File: config.mk
export PLATFORM = asap7
export DESIGN_NAME = prio_encoder_pipe
export DESIGN_NICKNAME = d
export VERILOG_FILES = /design/src/rtl/prio_enc_pkg.sv /design/src/rtl/prio_enc_core.sv /design/src/rtl/prio_encoder_pipe.sv
export SDC_FILE = /design/constraint.sdc
export NUM_CORES = 1
export LEC_CHECK = 0
export ABC_AREA = 1
export BUFFER_PORTS_ARGS = -buffer_cell BUFx2_ASAP7_75t_R
export CAP_MARGIN = 20
export CORE_MARGIN = 1
export CORE_UTILIZATION = 62
export CORNER = TC
export CTS_CLUSTER_DIAMETER = 50
export CTS_CLUSTER_SIZE = 12
export DETAILED_ROUTE_END_ITERATION = 8
export PLACE_DENSITY = 0.81
export RECOVER_POWER = 100
export SYNTH_ARGS = -nofsm -noshare
export SYNTH_HDL_FRONTEND = slang
export SYNTH_HIERARCHICAL = 1
export SYNTH_MINIMUM_KEEP_SIZE = 0
export SYNTH_SLANG_ARGS = --single-unit
File: constraint.sdc
# times in ps, capacitances in fF
create_clock -name clk -period 283 [get_ports clk]
set_input_delay 42.45 -clock clk [delete_from_list [all_inputs] [get_ports clk]]
set_output_delay 42.45 -clock clk [all_outputs]
set_load 1 [all_outputs]
File: src/rtl/prio_enc_pkg.sv
// Shared constants for the pipelined priority encoder.
package prio_enc_pkg;

  // Arbitration modes selected by the MODE parameter of prio_encoder_pipe.
  localparam int MODE_FIXED = 0;  // highest set index wins
  localparam int MODE_RR    = 1;  // first set bit at or after the rotating pointer wins

endpackage

File: src/rtl/prio_enc_core.sv
// Combinational priority search over an N-bit request vector.
// Fixed mode returns the highest set index. Round-robin mode scans {req, req}
// from base upward and folds the hit position back into 0..N-1.
// any/multi report one-or-more and two-or-more set bits respectively.
module prio_enc_core
  import prio_enc_pkg::*;
#(
  parameter  int N = 16,
  localparam int W = $clog2(N)
) (
  input  logic [N-1:0] req,
  input  logic [W-1:0] base,
  input  logic         mode,
  output logic [W-1:0] idx,
  output logic         any,
  output logic         multi
);

  logic [2*N-1:0] dbl;
  logic           found;
  int             scan_pos;

  assign dbl = {req, req};

  // Population flags plus the mode-dependent winner search.
  always_comb begin
    idx      = '0;
    any      = 1'b0;
    multi    = 1'b0;
    found    = 1'b0;
    scan_pos = 0;
    for (int k = 0; k < N; k++) begin
      if (req[k]) begin
        multi = multi | any;
        any   = 1'b1;
      end
    end
    if (mode) begin
      // Window base..base+N-1 of the doubled vector covers every bit once,
      // in rotated order, so the first hit is the round-robin winner.
      for (int k = 0; k < N; k++) begin
        scan_pos = int'(base) + k;
        if (!found && dbl[scan_pos]) begin
          found = 1'b1;
          idx   = (scan_pos >= N) ? W'(scan_pos - N) : W'(scan_pos);
        end
      end
    end else begin
      // Ascending scan; the last set bit seen is the highest index.
      for (int k = 0; k < N; k++) begin
        if (req[k]) begin
          idx = W'(k);
        end
      end
    end
  end

endmodule

File: src/rtl/prio_encoder_pipe.sv
// Registered N-to-log2(N) priority encoder with valid/ready on both sides.
// Handshake: a transfer happens on a rising edge where valid and ready are both
// high; a producer keeps valid (and its data) until it transfers, and ready may
// depend combinationally on the downstream ready (req_ready = !out_valid || out_ready),
// which gives a single-entry stage that sustains one result per cycle.
module prio_encoder_pipe
  import prio_enc_pkg::*;
#(
  parameter  int N    = 16,
  parameter  int MODE = MODE_FIXED,
  localparam int W    = $clog2(N)
) (
  input  logic         clk,
  input  logic         rst_n,
  input  logic [N-1:0] req,
  input  logic         req_valid,
  output logic         req_ready,
  output logic         out_valid,
  input  logic         out_ready,
  output logic [W-1:0] out_idx,
  output logic         out_v,
  output logic         out_multi
);

  if (N < 2) begin : g_bad_n
    $error("prio_encoder_pipe: N must be at least 2");
  end

  logic         valid_q, valid_d;
  logic [W-1:0] idx_q, idx_d;
  logic         v_q, v_d;
  logic         multi_q, multi_d;
  logic [W-1:0] ptr_q, ptr_d;

  logic         accept;
  logic [W-1:0] core_idx;
  logic         core_any;
  logic         core_multi;

  prio_enc_core #(.N(N)) u_core (
    .req   (req),
    .base  (ptr_q),
    .mode  (MODE == MODE_RR),
    .idx   (core_idx),
    .any   (core_any),
    .multi (core_multi)
  );

  assign req_ready = !valid_q || out_ready;
  assign accept    = req_valid && req_ready;

  // Next-state for the result register and the round-robin pointer.
  always_comb begin
    valid_d = valid_q;
    idx_d   = idx_q;
    v_d     = v_q;
    multi_d = multi_q;
    ptr_d   = ptr_q;
    if (accept) begin
      valid_d = 1'b1;
      idx_d   = core_idx;
      v_d     = core_any;
      multi_d = core_multi;
      // An empty request leaves the pointer where it was; wrap is explicit so a
      // non-power-of-two N never lets the pointer reach N.
      if (MODE == MODE_RR && core_any) begin
        ptr_d = (core_idx == W'(N - 1)) ? '0 : core_idx + 1'b1;
      end
    end else if (out_ready) begin
      valid_d = 1'b0;
    end
  end

  // Result and pointer registers; reset drops any pending result at once.
  always_ff @(posedge clk or negedge rst_n) begin
    if (!rst_n) begin
      valid_q <= 1'b0;
      idx_q   <= '0;
      v_q     <= 1'b0;
      multi_q <= 1'b0;
      ptr_q   <= '0;
    end else begin
      valid_q <= valid_d;
      idx_q   <= idx_d;
      v_q     <= v_d;
      multi_q <= multi_d;
      ptr_q   <= ptr_d;
    end
  end

  assign out_valid = valid_q;
  assign out_idx   = idx_q;
  assign out_v     = v_q;
  assign out_multi = multi_q;

endmodule

# ---- Word level (Yosys, flattened, before mapping)
# Index checks and enable logic that the tools add are counted.
dict set report totals {
  out_inout_bits 8
  in_bits 20
  ff_bits 7
  elab_cells 70
}
dict set report classes {
  n_bitwise 14
  n_mux 48
  n_reduce_logical 4
}
# op n
set ops {}
lappend ops {{$mux 1} 34}
lappend ops {{$mux 4} 8}
lappend ops {{$or 1x1->1} 14}
lappend ops {{$mux 3} 4}
lappend ops {{$mux 2} 2}
lappend ops {{$reduce_bool 2->1} 1}
lappend ops {{$logic_and 1x1->1} 1}
lappend ops {{$logic_not 1->1} 1}
lappend ops {{$logic_or 1x1->1} 1}

# ---- Logic depth before layout (Yosys ltp)
# Gate-level depths: netlist of run 1.
dict set report logic_depth {
  ltp_word 30
  mapped_depth 22
  mapped_depth_nobuf 22
}

# ---- Hierarchy
# Netlist of run 1, hierarchy kept.
# module cells_per_inst area_per_inst_um2 n_inst seq_area_each_um2
set by_module_without_submodules {}
lappend by_module_without_submodules {prio_enc_core 418 42.282 1 0.000}
lappend by_module_without_submodules {prio_encoder_pipe 41 5.336 1 2.654}

# ---- Least setup slack after synthesis of run 1
# OpenSTA, ideal clock, no wires.
dict set report synth_timing {
  kind {input -> register}
  startpoint {in req[1]}
  endpoint {reg multi_q, in the netlist out_multi}
  path_slack_ps 34.4
  setup_ps 22.6
  required_time_ps 260.4
  path_buffers 0
  arrival_time_ps 226.0
  cell_stages 9
  cell_sequence {INVx1 OA211x2 AO21x1 AO21x1 AO32x1 AO32x1 AOI22x1 INVx1 OAI21x1}
}
dict set report synth_between {
  elab_chain_len 29
  elab_cells_between_ends 43
  cone_classes {mux (29); bitwise (14)}
}
# element line
set synth_lines {}
lappend synth_lines {{start: declaration} prio_encoder_pipe.sv:15} ;# input logic [N-1:0] req,
lappend synth_lines {{$mux 1} prio_enc_core.sv:33} ;# if (req[k]) begin
lappend synth_lines {{$or 1x1->1} prio_enc_core.sv:34} ;# multi = multi | any;
lappend synth_lines {{$mux 1} prio_enc_core.sv:33}
lappend synth_lines {{$or 1x1->1} prio_enc_core.sv:34}
lappend synth_lines {{$mux 1} prio_enc_core.sv:33}
lappend synth_lines {{$or 1x1->1} prio_enc_core.sv:34}
lappend synth_lines {{$mux 1} prio_enc_core.sv:33}
lappend synth_lines {{$or 1x1->1} prio_enc_core.sv:34}
lappend synth_lines {{(+14 left out)} --}
lappend synth_lines {{$mux 1} prio_enc_core.sv:33}
lappend synth_lines {{$or 1x1->1} prio_enc_core.sv:34}
lappend synth_lines {{$mux 1} prio_enc_core.sv:33}
lappend synth_lines {{$or 1x1->1} prio_enc_core.sv:34}
lappend synth_lines {{$mux 1} prio_enc_core.sv:33}
lappend synth_lines {{$or 1x1->1} prio_enc_core.sv:34}
lappend synth_lines {{$mux 1 *} prio_enc_core.sv:33}
lappend synth_lines {{named net core_multi} prio_encoder_pipe.sv:38} ;# logic core_multi;
lappend synth_lines {{end signal: assignment} prio_encoder_pipe.sv:86} ;# multi_q <= multi_d;
lappend synth_lines {{end: declaration} prio_encoder_pipe.sv:32} ;# logic multi_q, multi_d;
# The timed path passes the listed nets; every way through them passes the cells marked *.
# A chain may end at the register's enable or synchronous reset.

# ---- Final worst setup path of run 1
dict set report layout_timing {
  startpoint {reg valid_q, in the netlist out_valid}
  endpoint {out req_ready}
}
dict set report layout_between {
  elab_chain_len 2
}
# element line
set layout_lines {}
lappend layout_lines {{start: declaration} prio_encoder_pipe.sv:29} ;# logic valid_q, valid_d;
lappend layout_lines {{start signal: assignment} prio_encoder_pipe.sv:83} ;# valid_q <= valid_d;
lappend layout_lines {{$logic_not 1->1} prio_encoder_pipe.sv:49} ;# assign req_ready = !valid_q || out_ready;
lappend layout_lines {{$logic_or 1x1->1} prio_encoder_pipe.sv:49}
lappend layout_lines {{end: declaration} prio_encoder_pipe.sv:17} ;# output logic req_ready,
# Every way passes these cells.

==> impl_metrics.toml, run 1 <==
[status]
status = "completed"

[logic_synthesis]
sequential_area_share_after_synthesis_pct = 5.57
netlist-cell-type-count = 39
asyncSetResetFlopFracSynth_pct = 100
synth.most_common_cell = "NOR2x1_ASAP7_75t_R"
yosys.area.top_type = "NOR2x1_ASAP7_75t_R"
post-synth-top-area-fraction_pct = 12.1
dominantRegCellSynth = "DFFASRHQNx1_ASAP7_75t_R"
yosys-top-cells-area = "NOR2x1_ASAP7_75t_R 12%, NAND2x1_ASAP7_75t_R 12%, OAI21x1_ASAP7_75t_R 11%"
synth_top_cells_by_count = "66 x NOR2x1_ASAP7_75t_R, 65 x NAND2x1_ASAP7_75t_R, 58 x INVx1_ASAP7_75t_R, 46 x OAI21x1_ASAP7_75t_R, 44 x AOI21x1_ASAP7_75t_R"
post_synthesis_cell_count = 459
synth.avg_cell_area_um2 = 0.104
synth_seq_cells = 7
ys.warnings.count = 33
mappedNetlistArea_um2 = 47.6

[setup_path]
timing.setup.critical_path_class = "reg -> out"
arrival_ps = 195
crit_path_start_kind = "flop"
crit_family = "flip-flops"
crit_path_max_incr_delay_ps = 74
path_buf_inv = 2
setup.reg_to_reg.worst_slack_ps = 111
timing.critical_path.cells = "NOR2x1 -> INVx1 -> BUFx2"
cp-end-kind = "output port"
path_max_fanout = 7
critPathSlowestCell = "DFFASRHQNx1_ASAP7_75t_R"
cp.required_ps = 241

[clock_network]
setup_repair_bufs_after_cts = 0
cts.root.buffer_cell = "BUFx2_ASAP7_75t_R"
cts-root-to-sink-buffers = 2
cts.repair.resized = 0
clk_latency_ps = 38
cts.sink_count = 7
clkSlewWorstSetupHoldPaths_ps = 15
cts_hold_repair.buffers = 1
tritoncts.num_buffers = 3
cts-htree-levels = 1
cts_tree = "done"

[die]
initial_utilization_pct = 63.4
die_w_um = 10.8
rows = 32
die_height_um = 10.8
die_area_um2 = 116
core_area_um2 = 75.1
ioPinCount = 28

[run]
cap_violations = 0

[timing]
holdWs_ps = 13.8
timing.clock.skew_ps = 2.47
unrepaired_setup_endpoints_after_global_routing = "false"
final_cycle_utilization_of_the_critical_path_pct = 83.9
final_period_minus_worst_setup_slack_ps = 238
tightest_slew_ps = 71.3
timing.max_slew.rel_slack_pct = 77.7
hold_violations = 0
finalSetupViolCount = 0
achievable-frequency_mhz = 4210
setup_ws_ps = 45.4
slew_viol_final = 0
timing.setup.tns_ps = 0

[finish]
final_cell_area_um2 = 50.8
n_antenna_cell = 0
final_net_count = 516
layout-drive-gt1-share_pct = 22.0
fillerInstances = 455
area_delta_synth_final_pct = 6.58
finalCoreUtilization_pct = 67.6
final_cells = 559

[global_routing]
grt_start_max_net_pins = 25
first_global_vias = 3578
wire_length_of_the_first_global_routing_pass_um = 1580
gr-total-overflow = 0
grt_use_total_pct = 10.5

[placement]
gp_congestion = 0.577
detailedPlace.worstSlack_ps = 2.73
portBuffers = 27
placed_area_um2 = 50.4
dpl.cell_count = 554
hpwlAfterDp_um = 814

[pwr]
power_mw = 0.308
clock_power_share_pct = 8.1
power_per_cell_area_nw_per_um2 = 6060
irDropWorstVdd_mv = 1.63
part_of_the_power_in_registers_pct = 10.6
cellInternalPower_mw = 0.135
combinationalPowerShare_pct = 81.3
leakage_nw = 37.5
sw_frac_of_total_pct = 56.1
power.switching_mw = 0.173

[drt]
m3WireLength_um = 489
detail_route.wl_per_cell_um = 1.69
routed_wirelength_um = 944
route.vias.total = 3830
initialDrtViolationCount = 67
final_antenna_net_count = 0
route.layer.m2.wl_um = 352
drt-vias-per-instance = 6.85
drt-pass1-iter-count = 4
m4_wl_post_dr_um = 76
drc = 0

[min_path]
hold_class = "in -> async"
## path summary, 6_finish.rpt
check,end,cells after the start,startpoint
worst min-delay path,out_valid,2,rst_n
worst min register to register,out_idx[3],3,out_idx[3]
worst max register to register,out_multi,3,out_valid
max in group asynchronous,out_multi,2,rst_n
worst max-delay path,req_ready,3,out_valid
min in group clk,out_valid,2,req_valid
## power by group through the flow
stage	Sequential [mW]	Clock, mW	Combinational [mW]
6_report	0.0326	0.0250	0.250
5_1_grt	0.0329	0.0267	0.262
4_1_cts	0.0327	0.0251	0.240
3_5_place_dp	0.0332	0	0.240
3_3_place_gp	0.0332	0	0.238
2_1_floorplan	0.0331	0	0.222
## state kept, by name, indices dropped and copies added (netlist names)
| name | count |
|---|---|
| out_valid | 1 |
| out_idx | 4 |
| out_multi | 1 |
| out_v | 1 |
## cell usage in the layout, fill, tap and decap left out, types with 19 or more instances in the layout
cell	n
OAI21x1_ASAP7_75t_R	46
INVx1_ASAP7_75t_R	58
NAND2x1_ASAP7_75t_R	65
AND3x1_ASAP7_75t_R	19
NOR2x1_ASAP7_75t_R	66
AND2x2_ASAP7_75t_R	22
BUFx2_ASAP7_75t_R	33
AOI21x1_ASAP7_75t_R	44
AO21x1_ASAP7_75t_R	27
## kinds of logic after synthesis
group / synth area share [%]
flip-flops: 5.57
buffers and inverters: 11.3
AO/OA/AOI/OAI: 33.2
XOR/XNOR: 3.74
other: 0.184
AND/OR/NAND/NOR: 46.0
## final cells by class
type / count / area (µm²) / area share, %
Clock buffer: 4 / 0.292 / 0.575
Tie cell: 17 / 0.744 / 1.47
Inverter: 67 / 3.25 / 6.41
Timing Repair Buffer: 33 / 2.46 / 4.85
Sequential cell: 7 / 2.65 / 5.23
Multi-Input combinational cell: 367 / 39.5 / 77.8
Tap cell: 64 / 1.87 / 3.68
## routing by layer
layer | GRT usage (%) | part of all wire, % | vias up
M1 | - | - | 1556
M2 | 24.2 | 37 | 2047
M3 | 23.3 | 52 | 200
M4 | 1.26 | 8.1 | 27
M5 | 1.49 | 2.6 | 0
M6 | 0 | 0 | 0
M7 | 0 | 0 | -
## worst register-to-register path, delay by kind of cell, from the launching register on
kind | cells | stage delay, ps
AO/OA/AOI/OAI | 2 | 32
flip-flops | 1 | 74
AND/OR/NAND/NOR | 1 | 46
Power figures use the tool's default switching activity.
==> inputs of run 2 (changes only) <==
Settings changed: CORE_UTILIZATION 62 to 56, PLACE_DENSITY 0.81 to 0.77.
Clock period 283 ps to 190 ps, I/O delays scaled along.
==> run 2 against run 1 <==
The flow now finishes with violations (negative setup slack). Worst hold slack better by 0.29 ps. Utilization is 1.1 points lower. Largest cell class unchanged. Critical endpoint is now out_multi. Via count up 2.6%. Routed wire length is 5.0% higher. Critical path type is now in -> reg. Power is 56% higher.
==> impl_metrics.toml, run 2 (synthesis results as in run 1) <==
[global_routing]
grt_use_total_pct = 9.87
first_global_vias = 3688
grt_start_max_net_pins = 25
wire_length_of_the_first_global_routing_pass_um = 1610
gr-total-overflow = 0

[setup_path]
crit_path_start_kind = "input pin"
worst_r2r_startpoint = "out_valid"
path_max_fanout = 2
ff2ff_path_depth = 4
critPathSlowestCell = "OA211x2_ASAP7_75t_R"
timing.rr.end = "out_multi"
crit_family = "compound AO/OA/AOI/OAI gates"
arrival_ps = 225
cp-end-kind = "flop"
timing.setup.critical_path_class = "in -> reg"
timing.critical_path.cells = "BUFx12f -> INVx8 -> OA211x2 -> AO21x1 -> AO21x1 -> AO32x1 -> AO32x1 -> AOI22x1 -> INVx1 -> OAI21x1"
path_buf_inv = 3
cp.required_ps = 208
setup.reg_to_reg.worst_slack_ps = 14
crit_path_max_incr_delay_ps = 35

[pwr]
power.switching_mw = 0.263
cellInternalPower_mw = 0.217
combinationalPowerShare_pct = 82.0
irDropWorstVdd_mv = 2.70
clock_power_share_pct = 7.9
part_of_the_power_in_registers_pct = 10.1
sw_frac_of_total_pct = 54.8
leakage_nw = 42.6
power_per_cell_area_nw_per_um2 = 8830
power_mw = 0.480

[status]
status = "finished, violations left"
failing_checks = "negative setup slack"

[timing]
setup_ws_ps = -17.5
timing.clock.skew_ps = 1.22
timing.max_slew.rel_slack_pct = 79.9
finalSetupViolCount = 2
slew_viol_final = 0
tightest_slew_ps = 64.2
final_cycle_utilization_of_the_critical_path_pct = 109
unrepaired_setup_endpoints_after_global_routing = "true"
achievable-frequency_mhz = 4820
hold_violations = 0
timing.setup.tns_ps = -17.6
final_period_minus_worst_setup_slack_ps = 207

[drt]
topRoutingLayerUsed = "M5"
drt-pass1-iter-count = 4
detail_route.wl_per_cell_um = 1.68
route.layer.m2.wl_um = 351
routed_wirelength_um = 991
initialDrtViolationCount = 92
m3WireLength_um = 537
m4_wl_post_dr_um = 80
drt-vias-per-instance = 6.65
drc = 0
final_antenna_net_count = 0
route.vias.total = 3929

[min_path]
min_delay_path_depth = 2
hold_class = "in -> reg"
min_delay_worst_endpoint = "out_valid"
hold_path.startpoint = "req_valid"

[placement]
portBuffers = 27
gp_congestion = 0.563
hpwlAfterDp_um = 851

[die]
ioPinCount = 28
initial_utilization_pct = 58.2
die_area_um2 = 126
die_height_um = 11.2
rows = 33
core_area_um2 = 81.8
die_w_um = 11.2

[finish]
largest_reg_flops = 4
layout-drive-gt1-share_pct = 27.8
area_delta_synth_final_pct = 14.2
leading_cell_types_in_the_layout_fill_and_taps_excluded = "65 x NOR2x1_ASAP7_75t_R, 65 x NAND2x1_ASAP7_75t_R, 52 x INVx1_ASAP7_75t_R, 46 x OAI21x1_ASAP7_75t_R, 44 x AOI21x1_ASAP7_75t_R"
final_net_count = 546
n_antenna_cell = 0
fillerInstances = 484

[clock_network]
cts_tree = "done"
cts.root.buffer_cell = "BUFx2_ASAP7_75t_R"
cts-htree-levels = 1
tritoncts.num_buffers = 3
cts.sink_count = 7
clk_latency_ps = 38
clkSlewWorstSetupHoldPaths_ps = 15
cts-root-to-sink-buffers = 2

[run]
cap_violations = 0
[run 2: metrics by stage]
| stage | util, % | std cells | hold WS [ps] | instance area (µm²) | worst slack [ps] |
|---|---|---|---|---|---|
| after floorplan | - | 474 | 7.34 | 48.7 | -35.1 |
| after global placement | 64.8 | 582 | 27.2 | 53.0 | -77.9 |
| after detailed placement | 64.8 | 582 | 27.7 | 53.0 | -77.9 |
| after CTS | 66.3 | 589 | 0.349 | 54.2 | -16.5 |
| after global routing | 66.5 | 591 | 11.4 | 54.4 | -21.1 |
| final | 66.5 | 591 | 14.1 | 54.4 | -17.5 |
[run 2: routing by layer]
metal | GRT usage (%) | up-vias
M7 | 0 | -
M6 | 0 | 0
M5 | 1.74 | 0
M4 | 0.872 | 21
M3 | 22.9 | 205
M2 | 21.5 | 2087
M1 | - | 1616
[run 2: final cells by class]
cell class	count	area, µm²	area share, %
tap	66	1.92	3.54
inverter	67	3.47	6.38
tie	17	0.744	1.37
clock buffer	4	0.292	0.536
timing repair buffer	63	5.76	10.6
sequential	7	2.65	4.88
multi-input combinational	367	39.5	72.7
[run 2: worst max-delay path by stage]
stage,endpoint,cells past startpoint,from
after floorplan,out_multi,9,req[0]
after global placement,out_multi,10,req[0]
after detailed placement,out_multi,10,req[0]
after CTS,out_multi,10,req[0]
after global routing,out_multi,10,req[0]
final,out_multi,10,req[0]
[run 2: repair_timing]
action                                 4_1_cts  5_1_grt
pin swaps                                    8        1
endpoints found under the hold margin        7        6
resized for setup                           20        0
setup endpoints to repair                    3        3
hold buffers                                 1        1
setup buffers                                2        1
[run 2: power groups by stage]
stage / combinational (mW) / sequential, mW / clock (mW)
finish: 0.394 / 0.0483 / 0.0382
CTS: 0.378 / 0.0487 / 0.0384
floorplan: 0.333 / 0.0493 / 0
detailed placement: 0.371 / 0.0495 / 0
global placement: 0.368 / 0.0494 / 0
global route: 0.411 / 0.0486 / 0.0409
==> inputs of run 3 (changes only) <==
Settings changed: CORE_UTILIZATION 56 to 50, PLACE_DENSITY 0.77 to 0.7, SKIP_LAST_GASP from default to 1.
==> run 3 against run 2 <==
The run still ends with negative setup slack unresolved. Die area up 9.8%. Sequential share of layout area is essentially flat. Utilization shrank 7.4 points. Setup slack worse by 4.3 ps. Final area shrank 0.21%. Clock skew is 0.58 ps higher. Maximum frequency shrank 2.0%. Largest power group unchanged.
==> impl_metrics.toml, run 3 (synthesis results as in run 1) <==
[status]
status = "finished, violations left"
failing_checks = "negative setup slack"

[setup_path]
setup.reg_to_reg.worst_slack_ps = 10
cp.required_ps = 207
critPathSlowestCell = "AO32x1_ASAP7_75t_R"
timing.setup.critical_path_class = "in -> reg"
worst_r2r_startpoint = "out_valid"
arrival_ps = 229
crit_path_start_kind = "input pin"
cp-end-kind = "flop"
crit_end = "out_multi"
ff2ff_path_depth = 4
timing.critical_path.cells = "BUFx4f -> INVx2 -> OA211x2 -> AO21x1 -> AO21x1 -> AO32x1 -> AO32x1 -> AOI22x1 -> INVx1 -> OAI21x1"
path_max_fanout = 4
crit_path_max_incr_delay_ps = 35
timing.rr.end = "out_idx[3]"
cp-startpoint = "req[3]"

[clock_network]
tritoncts.num_buffers = 3
cts-root-to-sink-buffers = 2
cts.root.buffer_cell = "BUFx2_ASAP7_75t_R"
clkSlewWorstSetupHoldPaths_ps = 16
cts_tree = "done"
clk_latency_ps = 37
cts-htree-levels = 1
cts.sink_count = 7

[die]
initial_utilization_pct = 51.8
rows = 35
die_w_um = 11.8
core_area_um2 = 91.9
ioPinCount = 28
die_area_um2 = 138
die_height_um = 11.8

[timing]
setup_ws_ps = -21.8
slew_viol_final = 0
timing.clock.skew_ps = 1.80
final_period_minus_worst_setup_slack_ps = 212
finalSetupViolCount = 2
achievable-frequency_mhz = 4720
unrepaired_setup_endpoints_after_global_routing = "true"
holdWs_ps = 14.4
final_cycle_utilization_of_the_critical_path_pct = 111
hold_violations = 0
timing.max_slew.rel_slack_pct = 79.5
tightest_slew_ps = 65.5

[placement]
detailedPlace.worstSlack_ps = -81.2
gp_congestion = 0.585
dpl.cell_count = 584
hpwlAfterDp_um = 868
portBuffers = 27

[drt]
topRoutingLayerUsed = "M5"
m3WireLength_um = 535
detail_route.wl_per_cell_um = 1.68
drt-vias-per-instance = 6.52
route.layer.m2.wl_um = 374
route.vias.total = 3868
m4_wl_post_dr_um = 68
routed_wirelength_um = 997
final_antenna_net_count = 0
initialDrtViolationCount = 61
drc = 0
drt-pass1-iter-count = 4

[finish]
largest_reg_flops = 4
layout-drive-gt1-share_pct = 27.7
area_delta_synth_final_pct = 14.0
leading_cell_types_in_the_layout_fill_and_taps_excluded = "65 x NOR2x1_ASAP7_75t_R, 65 x NAND2x1_ASAP7_75t_R, 52 x INVx1_ASAP7_75t_R, 46 x OAI21x1_ASAP7_75t_R, 44 x AOI21x1_ASAP7_75t_R"
n_antenna_cell = 0
final_net_count = 544
final_cells = 593
finalCoreUtilization_pct = 59.1

[pwr]
power_per_cell_area_nw_per_um2 = 8820
irDropWorstVdd_mv = 4.03
power_mw = 0.479
leakage_nw = 42.3

[run]
cap_violations = 0

[global_routing]
gr-total-overflow = 0
grt_start_max_net_pins = 25
grt_use_total_pct = 8.95
wire_length_of_the_first_global_routing_pass_um = 1640
first_global_vias = 3587

[min_path]
hold_class = "in -> reg"
[run 3: worst min-delay path by stage]
stage / from / to / slack [ps] / cells past startpoint
after floorplan: rst_n / out_idx[0] / 7 / 0
after global placement: rst_n / out_valid / 27 / 1
after detailed placement: rst_n / out_valid / 28 / 1
after CTS: rst_n / out_valid / 1 / 2
after global routing: req_valid / out_valid / 14 / 2
final: req_valid / out_valid / 14 / 2
[run 3: final cells by class]
cell class / instances / area (µm²)
clock buffers: 4 / 0.292
fillers: 545 / 37.6
inverters: 67 / 3.44
multi-input cells: 367 / 39.6
flip-flops and latches: 7 / 2.65
well taps: 70 / 2.04
tie cells: 17 / 0.744
repair buffers: 61 / 5.54
[run 3: stage by stage]
stage	area (µm²)	setup TNS, ps
4_1_cts	54.2	-22.9
2_1_floorplan	48.7	-68.2
3_5_place_dp	52.9	-237
6_report	54.3	-23.3
3_3_place_gp	52.9	-229
5_1_grt	54.3	-40.9
[run 3: where the power goes]
part	total (mW)	switching [mW]	internal, mW
clock	0.0386	0.0173	0.0212
sequential	0.0483	0.00209	0.0462
combinational	0.392	0.243	0.148
total	0.479	0.263	0.216
[run 3: per-layer routing]
| metal | vias up | global-route usage [%] |
|---|---|---|
| M2 | 2067 | 20.3 |
| M1 | 1611 | - |
| M3 | 171 | 20.5 |
| M5 | 0 | 0.998 |
| M4 | 19 | 0.877 |
| M7 | - | 0 |
| M6 | 0 | 0 |
[run 3: timing repair]
item	CTS	global route
endpoints found under the hold margin	7	3
endpoints found under the setup margin	3	4
gates resized for setup	18	2
setup buffers	3	0
pin swaps	11	5
hold buffers	1	1
[run 3: worst max-delay path, delay by kind of cell]
| family | cells | cell delay (ps) |
|---|---|---|
| AO/OA/AOI/OAI | 7 | 165 |
| buffers and inverters | 3 | 35 |
